===== src/rtl/ir_nec_decoder.sv =====
// NEC IR remote decoder: synchronizes the receiver pin, times bursts/spaces in
// microseconds and reports validated address/command frames and repeat codes.
module ir_nec_decoder #(
  parameter int unsigned sys_clk_freq = 100_000_000,
  parameter int unsigned timeout_us   = 12_000
) (
  input  logic       clk,
  input  logic       reset_p,
  input  logic       ir_rx,
  output logic [7:0] addr,
  output logic [7:0] cmd,
  output logic       frame_valid,
  output logic       repeat_valid,
  output logic       err,
  output logic       busy
);

  localparam int unsigned PRESC = sys_clk_freq / 1_000_000;
  localparam int PW = (PRESC > 1) ? $clog2(PRESC) : 1;
  localparam logic [PW-1:0] PRESC_LAST = PW'(PRESC - 1);
  // The edge cycle itself counts as the first tick, so an interval of N us reads as N.
  localparam logic [PW-1:0] PRESC_START = (PRESC == 1) ? PW'(0) : PW'(1);
  localparam logic [13:0]   US_START    = (PRESC == 1) ? 14'd1 : 14'd0;
  localparam logic [13:0]   US_MAX      = 14'h3FFF;
  localparam logic [13:0]   US_TIMEOUT  = 14'(timeout_us);

  typedef enum logic [2:0] {
    IDLE, LEAD_BURST, LEAD_SPACE, BIT_BURST, BIT_SPACE, REPEAT_BURST
  } state_t;

  logic          sync1_q, sync1_d, sync2_q, sync2_d, prev_q, prev_d;
  logic          fall_q, fall_d, rise_q, rise_d;
  logic [PW-1:0] presc_q, presc_d;
  logic [13:0]   us_q, us_d;
  state_t        state_q, state_d;
  logic [31:0]   shreg_q, shreg_d;
  logic [5:0]    bit_cnt_q, bit_cnt_d;
  logic          have_frame_q, have_frame_d;
  logic [7:0]    addr_q, addr_d, cmd_q, cmd_d;
  logic          fv_q, fv_d, rv_q, rv_d, err_q, err_d;
  logic          edge_seen;

  function automatic logic in_win(input logic [13:0] v, input logic [13:0] lo,
                                  input logic [13:0] hi);
    return (v >= lo) && (v <= hi);
  endfunction

  always_comb begin
    sync1_d   = ir_rx;
    sync2_d   = sync1_q;
    prev_d    = sync2_q;
    fall_d    = prev_q & ~sync2_q;
    rise_d    = ~prev_q & sync2_q;
    edge_seen = fall_q | rise_q;

    presc_d = presc_q;
    us_d    = us_q;
    if (edge_seen) begin
      presc_d = PRESC_START;
      us_d    = US_START;
    end else if (presc_q == PRESC_LAST) begin
      presc_d = '0;
      us_d    = (us_q == US_MAX) ? us_q : us_q + 14'd1;
    end else begin
      presc_d = presc_q + PW'(1);
    end
  end

  always_comb begin
    state_d      = state_q;
    shreg_d      = shreg_q;
    bit_cnt_d    = bit_cnt_q;
    have_frame_d = have_frame_q;
    addr_d       = addr_q;
    cmd_d        = cmd_q;
    fv_d         = 1'b0;
    rv_d         = 1'b0;
    err_d        = 1'b0;

    unique case (state_q)
      IDLE: if (fall_q) state_d = LEAD_BURST;
      LEAD_BURST:
        if (rise_q) state_d = in_win(us_q, 14'd8000, 14'd10000) ? LEAD_SPACE : IDLE;
      LEAD_SPACE:
        if (fall_q) begin
          if (in_win(us_q, 14'd4000, 14'd5000)) begin
            state_d   = BIT_BURST;
            bit_cnt_d = '0;
          end else if (in_win(us_q, 14'd2000, 14'd2500)) begin
            state_d = REPEAT_BURST;
          end else begin
            err_d   = 1'b1;
            state_d = IDLE;
          end
        end
      BIT_BURST:
        if (rise_q) begin
          if (!in_win(us_q, 14'd400, 14'd700)) begin
            err_d   = 1'b1;
            state_d = IDLE;
          end else if (bit_cnt_q < 6'd32) begin
            state_d = BIT_SPACE;
          end else begin
            state_d = IDLE;
            if (shreg_q[15:8] == ~shreg_q[7:0] && shreg_q[31:24] == ~shreg_q[23:16]) begin
              addr_d       = shreg_q[7:0];
              cmd_d        = shreg_q[23:16];
              fv_d         = 1'b1;
              have_frame_d = 1'b1;
            end else begin
              err_d = 1'b1;
            end
          end
        end
      BIT_SPACE:
        if (fall_q) begin
          if (in_win(us_q, 14'd400, 14'd700) || in_win(us_q, 14'd1400, 14'd1900)) begin
            shreg_d   = {in_win(us_q, 14'd1400, 14'd1900), shreg_q[31:1]};
            bit_cnt_d = bit_cnt_q + 6'd1;
            state_d   = BIT_BURST;
          end else begin
            err_d   = 1'b1;
            state_d = IDLE;
          end
        end
      REPEAT_BURST:
        if (rise_q) begin
          state_d = IDLE;
          if (in_win(us_q, 14'd400, 14'd700)) rv_d = have_frame_q;
          else err_d = 1'b1;
        end
      default: state_d = IDLE;
    endcase

    // A stalled line aborts the frame; an edge in the same cycle takes priority.
    if (state_q != IDLE && !edge_seen && us_q >= US_TIMEOUT) begin
      err_d   = 1'b1;
      state_d = IDLE;
    end

    if (err_d) have_frame_d = 1'b0;
  end

  always_ff @(posedge clk or posedge reset_p) begin
    if (reset_p) begin
      sync1_q      <= 1'b1;
      sync2_q      <= 1'b1;
      prev_q       <= 1'b1;
      fall_q       <= 1'b0;
      rise_q       <= 1'b0;
      presc_q      <= '0;
      us_q         <= '0;
      state_q      <= IDLE;
      shreg_q      <= '0;
      bit_cnt_q    <= '0;
      have_frame_q <= 1'b0;
      addr_q       <= '0;
      cmd_q        <= '0;
      fv_q         <= 1'b0;
      rv_q         <= 1'b0;
      err_q        <= 1'b0;
    end else begin
      sync1_q      <= sync1_d;
      sync2_q      <= sync2_d;
      prev_q       <= prev_d;
      fall_q       <= fall_d;
      rise_q       <= rise_d;
      presc_q      <= presc_d;
      us_q         <= us_d;
      state_q      <= state_d;
      shreg_q      <= shreg_d;
      bit_cnt_q    <= bit_cnt_d;
      have_frame_q <= have_frame_d;
      addr_q       <= addr_d;
      cmd_q        <= cmd_d;
      fv_q         <= fv_d;
      rv_q         <= rv_d;
      err_q        <= err_d;
    end
  end

  assign addr         = addr_q;
  assign cmd          = cmd_q;
  assign frame_valid  = fv_q;
  assign repeat_valid = rv_q;
  assign err          = err_q;
  assign busy         = (state_q != IDLE);

endmodule

===== config.mk =====
export PLATFORM = asap7
export DESIGN_NAME = ir_nec_decoder
export DESIGN_NICKNAME = d
export VERILOG_FILES = /design/src/rtl/ir_nec_decoder.sv
export SDC_FILE = /design/constraint.sdc
export NUM_CORES = 1
export LEC_CHECK = 0
export ABC_AREA = 0
export BUFFER_PORTS_ARGS = -buffer_cell BUFx4_ASAP7_75t_R
export CORE_UTILIZATION = 45
export CORNER = TC
export DETAILED_ROUTE_END_ITERATION = 16
export GPL_TIMING_DRIVEN = 0
export SLEW_MARGIN = 20
export SYNTH_ARGS = -nofsm -noshare
export SYNTH_HDL_FRONTEND = slang
export SYNTH_SLANG_ARGS = --single-unit

===== constraint.sdc =====
# times in ps, capacitances in fF
create_clock -name clk -period 570 [get_ports clk]
set_input_delay 114 -clock clk [delete_from_list [all_inputs] [get_ports clk]]
set_output_delay 114 -clock clk [all_outputs]
set_load 5 [all_outputs]

==> results of run 1 <==
stage by stage:
step	setup WS, ps	hold WS, ps
floorplan	120	46.6
global placement	4.75	47.5
detailed placement	191	47.8
CTS	193	46.7
global route	182	47.6
finish	192	46.4
critical path, stage by stage, from the launching register on:
cell         delay [ps]
DFFASRHQNx1          85
AO21x1               38
OR5x1                47
OA211x2              34
BUFx6f               22
AOI21x1              37
NOR2x2               42
BUFx6f               35
AOI21x1              15
flip-flops by register name, indices dropped and copies added (netlist names), 3 cells and up:
register,flops
addr,8
bit_cnt_q,6
cmd,8
presc_q,7
shreg_q,32
state_q,3
us_q,14
layout by cell type, fill, tap and decap left out, types with 19 or more instances in the layout:
cell and count:
AND3x1 22, AOI21x1 57, BUFx2 26, BUFx4 31, DFFASRHQNx1 87, INVx1 45
NAND2x1 19, OA21x2 61, TIEHIx1 87
metal layers:
layer / vias up / global-route usage
M5: 0 / 0.0173
M6: 0 / 0
M7: - / 0
M4: 19 / 0.0214
M2: 2894 / 0.213
M1: 1875 / -
M3: 174 / 0.141
how the worst max path moves through the flow:
stage	startpoint	endpoint	slack, ps	cells after the start
after detailed placement	us_q[0]$_DFFE_PP0P_	shreg_q[25]$_DFFE_PP0P_	191	8
final	us_q[0]$_DFFE_PP0P_	shreg_q[16]$_DFFE_PP0P_	192	8
after CTS	us_q[0]$_DFFE_PP0P_	shreg_q[25]$_DFFE_PP0P_	193	8
after floorplan	reset_p	prev_d$_DFF_PP1_	120	1
after global placement	reset_p	prev_q$_DFF_PP1_	5	2
after global routing	us_q[0]$_DFFE_PP0P_	shreg_q[16]$_DFFE_PP0P_	182	8
area by class of cell:
type / instances / area (um^2) / area share
timing repair buffer: 24 / 2.89 / 0.0341
clock buffer: 13 / 1.41 / 0.0167
clock inverter: 2 / 0.190 / 0.00224
buffer: 33 / 2.77 / 0.0328
multi-input combinational: 324 / 35.7 / 0.422
tap: 94 / 2.74 / 0.0324
inverter: 46 / 2.04 / 0.0241
sequential: 87 / 33.0 / 0.390
tie: 87 / 3.81 / 0.0450
power by group through the flow:
stage                     clock, mW  sequential, mW  combinational [mW]
after floorplan                   0           0.120              0.0432
after global placement            0           0.121              0.0491
after detailed placement          0           0.121              0.0511
after CTS                     0.109           0.117              0.0511
after global routing          0.114           0.118              0.0545
final                         0.106           0.117              0.0513
logic make-up after synthesis:
logic type | count (synthesis)
flip-flops | 87
AND/OR/NAND/NOR | 137
buffers and inverters | 79
XOR/XNOR | 21
AO/OA/AOI/OAI | 166
other | 1
==> metrics.csv, run 1 <==
metric;value;unit
largest net degree at the start of global routing;36;
part of the Yosys area used for sequential elements;0.449;
layout cell share with drive strength beyond 1;0.328;
Synth cell types;35;
remaining antenna violation count;0;
Vert. Die Dim;14.8;um
RR Endpoint;shreg_q[16]$_DFFE_PP0P_;
highest metal used;M5;
DRC;0;
DR WL M4;83;um
worst setup path class;reg -> reg;
worst reg2reg setup slack;192;ps
total CTS buffers;9;
Setup TNS;0;ps
first-pass GRT wire length;2220;um
H-tree Lvls;3;
Std-Cell Rows;47;
Hold EP;prev_d$_DFF_PP1_;
finished layout cell area;84.5;um^2
Syn Area/Cell;0.150;um^2
Avg Vias per Cell;6.99;
measured slew at the worst slew-check pin;105;ps
IO Count;23;
worst hold-check path type;reg -> reg;
placer congestion estimate;0.555;
Syn Inst Count;491;
xor/xnor share of the synthesized area;0.0458;
top cells by area, synth;DFFASRHQNx1 (45%), AOI21x1 (9.0%), OA21x2 (8.5%), XOR2x2 (3.7%), INVx1 (2.7%);
adder-cell area share of the yosys netlist;0;
worst r2r src;us_q[0]$_DFFE_PP0P_;
via count;4962;
Max Freq;2.65;GHz
Inst Count DP;695;
Lkg Pwr;67.3;nW
PostCTS Resize Cnt;0;
placed instance area;82.9;um^2
Ys Warns;1;
Worst setup SP type;flip-flop;
final WL;1360;um
FILL cells;863;
root buffer cell;BUFx4;
chip width;14.8;um
count leader, synth;DFFASRHQNx1;
status;finished clean;
hold_sp;sync1_q$_DFF_PP1_;
Pint;0.177;mW
Fin Clk Skew;4.41;ps
post-synth top area share;0.449;
Fin. Hold Viols;0;
Peak VDD IR;1060;uV
CORE AREA;162;um^2
pwr/cell area;3250;mW/mm^2
critical path endpoint category;flip-flop;
CP Data Required Time;616;ps
dpl hpwl;1000;um
NumNets Final;615;
Tmin final;378;ps
largest family of logic cells by synthesized area;compound AO/OA/AOI/OAI gates;
WL per Instance;1.91;um
Yosys top cell by area;DFFASRHQNx1;
crit path max fanout;10;
clock sink count;87;
Rel. slew slack;0.673;
reg2reg path depth;8;
area delta synth->final;15.0;%
post-synthesis async set-or-reset flop share;1.00;
number of I/O port buffers;22;
Hold Path Stages;1;
Net Sw Frac;0.358;
Post-synth top cells;DFFASRHQNx1 (87), OA21x2 (61), AOI21x1 (57);
Initial Util;0.455;
initial drt markers;160;
number of hold buffers added after cts;0;
Final period util;0.662;
RSZ-0062 raised after global routing;false;
postcts setup bufs;0;
# setup viols final;0;
share of power burned in registers;0.427;
WL M2;621;um
die area;219;um^2
area of the mapped netlist;73.5;um^2
total grt overflow;0;
post-synthesis compound-gate area fraction;0.259;
CTS max path bufs;2;
Pins Over Slew Limit;0;
CTS tree;built;
max-cap violation count;0;
Synth Flop Type;DFFASRHQNx1;
final non-filler cell total;710;
flops & latches, synth;87;
CP Data Arrival Time;423;ps
Clock power frac;0.387;
M3 WL;634;um
Antenna diodes;0;
Combinational Power Share;0.187;
Core Util, Final;0.523;
clock latency on the worst-skew pair;65;ps
Reg clk slew, reported paths;26;ps
Final Total Pwr;0.275;mW
Pre-Repair DR Iteration Count;3;
vias in the first global route;4411;
Net Switching;0.0984;mW
GRT Overall Usage;0.0796;
simple-gate share of the synthesized area;0.181;
No activity file was read; power rests on OpenSTA's default activity.
==> run 2: changes to the inputs <==
Settings changed: ABC_AREA 0 to 1, PLACE_DENSITY from default to 0.66.
Clock period 570 ps to 340 ps, I/O delays scaled along.
==> metrics.csv, run 2 <==
metric;value;unit
Pins Over Slew Limit;0;
measured slew at the worst slew-check pin;96.3;ps
WL per Instance;1.78;um
Syn Inst Count;641;
clock latency on the worst-skew pair;68;ps
vias in the first global route;5271;
largest net degree at the start of global routing;35;
flops & latches, synth;87;
area delta synth->final;15.5;%
Lkg Pwr;83.2;nW
placed instance area;96.5;um^2
initial drt markers;132;
max incr delay on CP;70;ps
Post-synth top cells;OAI21x1 (104), INVx1 (100), DFFASRHQNx1 (87);
number of I/O port buffers;22;
Reg clk slew, reported paths;28;ps
total CTS buffers;9;
Critical Path, Cell by Cell;BUFx12f > INVx4 > NOR2x2 > AND4x1 > AOI211x1 > NAND2x1 > BUFx4f > NAND2x1 > OAI21x1;
final WL;1560;um
Min Hold Slack;22.3;ps
crit path max fanout;10;
Synth cell types;36;
Largest register FFs;32;
root buffer cell;BUFx4;
first-pass GRT wire length;2570;um
placer congestion estimate;0.554;
Largest regs;shreg_q x32, us_q x14;
Yosys top cell by area;DFFASRHQNx1;
WP buf/inv;3;
delay-heaviest family, CP;simple AND/OR/NAND/NOR gates;
H-tree Lvls;3;
Worst setup SP type;flip-flop;
CTS tree;built;
dpl hpwl;1220;um
Std-Cell Rows;51;
CORE AREA;190;um^2
Vert. Die Dim;15.9;um
IO Count;23;
Antenna diodes;0;
pwr/cell area;5990;mW/mm^2
clock sink count;87;
chip width;15.9;um
critical path endpoint category;flip-flop;
Pre-Repair DR Iteration Count;4;
DRC;0;
FILL cells;1000;
GRT Overall Usage;0.0795;
worst hold-check path type;in -> reg;
# setup viols final;0;
Tmin final;330;ps
Rel. slew slack;0.699;
Peak VDD IR;2420;uV
CP Data Arrival Time;377;ps
CTS max path bufs;2;
Syn Area/Cell;0.135;um^2
Final period util;0.972;
Fin Clk Skew;5.99;ps
status;finished clean;
layout cell share with drive strength beyond 1;0.240;
Fin. Hold Viols;0;
post-synthesis async set-or-reset flop share;1.00;
Ys Warns;1;
finished layout cell area;100;um^2
Max Freq;3.03;GHz
CP Data Required Time;387;ps
Final Total Pwr;0.599;mW
remaining antenna violation count;0;
via count;5661;
Reg with most FFs;shreg_q;
slowest library cell on the worst path;DFFASRHQNx1;
CP most frequent cell;NAND2x1;
worst setup path class;reg -> reg;
most frequent cells in the layout;OAI21x1 (104), INVx1 (98), DFFASRHQNx1 (87), TIEHIx1 (87), NAND2x1 (61);
worst reg2reg setup slack;10;ps
total grt overflow;0;
area of the mapped netlist;86.6;um^2
leading cell type in the layout, fill and taps excluded;OAI21x1;
post-synth top area share;0.381;
part of the Yosys area used for sequential elements;0.381;
max-cap violation count;0;
NumNets Final;776;
die area;252;um^2
top cells by area, synth;DFFASRHQNx1 (38%), OAI21x1 (14%), NAND2x1 (6.2%), NOR2x1 (5.2%), INVx1 (5.1%);
RSZ-0062 raised after global routing;true;
count leader, synth;OAI21x1;
Initial Util;0.455;
Synth Flop Type;DFFASRHQNx1;
Avg Vias per Cell;6.43;
run 2: final timing paths:
kind | endpoint | from | depth (start not counted)
max in group asynchronous | prev_d$_DFF_PP1_ | reset_p | 5
worst min-delay path | sync1_q$_DFF_PP1_ | ir_rx | 2
worst max-delay path | cmd[3]$_DFFE_PP0P_ | us_q[6]$_DFFE_PP0P_ | 9
worst max register to register | cmd[3]$_DFFE_PP0P_ | us_q[6]$_DFFE_PP0P_ | 9
worst min register to register | prev_d$_DFF_PP1_ | sync1_q$_DFF_PP1_ | 1
min in group asynchronous | sync1_q$_DFF_PP1_ | reset_p | 3
run 2: repair_timing:
item / 4_1_cts / 5_1_grt
endpoints found under the setup margin: 54 / 50
hold buffers: 0 / 2
setup buffers: 5 / 3
pin swaps: 3 / 4
hold endpoints to repair: 0 / 2
gates cloned: 0 / 0
resized for setup: 0 / 7
run 2: per-layer routing:
layer | wire length [um] | part of all wire | global-route usage
M6 | 0 | 0 | 0
M4 | 98 | 0.063 | 0.0173
M2 | 617 | 0.39 | 0.188
M7 | 0 | 0 | 0
M3 | 824 | 0.53 | 0.164
M5 | 23 | 0.015 | 0.0191
run 2: layout make-up:
cell class	instances	area [um^2]	share of cell area
buffer	30	3.54	0.0354
clock buffer	11	1.30	0.0130
clock inverter	5	0.977	0.00977
inverter	114	5.38	0.0538
multi-input combinational	409	45.0	0.449
sequential	87	33.0	0.330
tap	102	2.97	0.0297
tie	87	3.81	0.0380
timing repair buffer	35	4.11	0.0411
run 2: cells by family after synthesis:
family	after synthesis	synth area share
and+or+nand+nor	215	0.252
AOI/OAI and AO/OA	175	0.230
buffers and inverters	144	0.101
DFF	87	0.381
xor gates and xnor gates	19	0.0352
other	1	0.000505
run 2: power breakdown:
part | internal, mW | leakage, nW | switching, mW
sequential | 0.196 | 12.6 | 0.0141
combinational | 0.0686 | 68.2 | 0.119
clock | 0.0805 | 2.34 | 0.121
run 2: through the flow:
stage          TNS, ps  instances  setup slack (ps)  utilization
2_1_floorplan        0        727              9.94            -
3_3_place_gp      -574        851             -20.3        0.502
3_5_place_dp      -695        854             -26.5        0.507
4_1_cts              0        875             0.859        0.522
5_1_grt          -46.0        880             -5.85        0.525
6_report             0        880              9.67        0.525
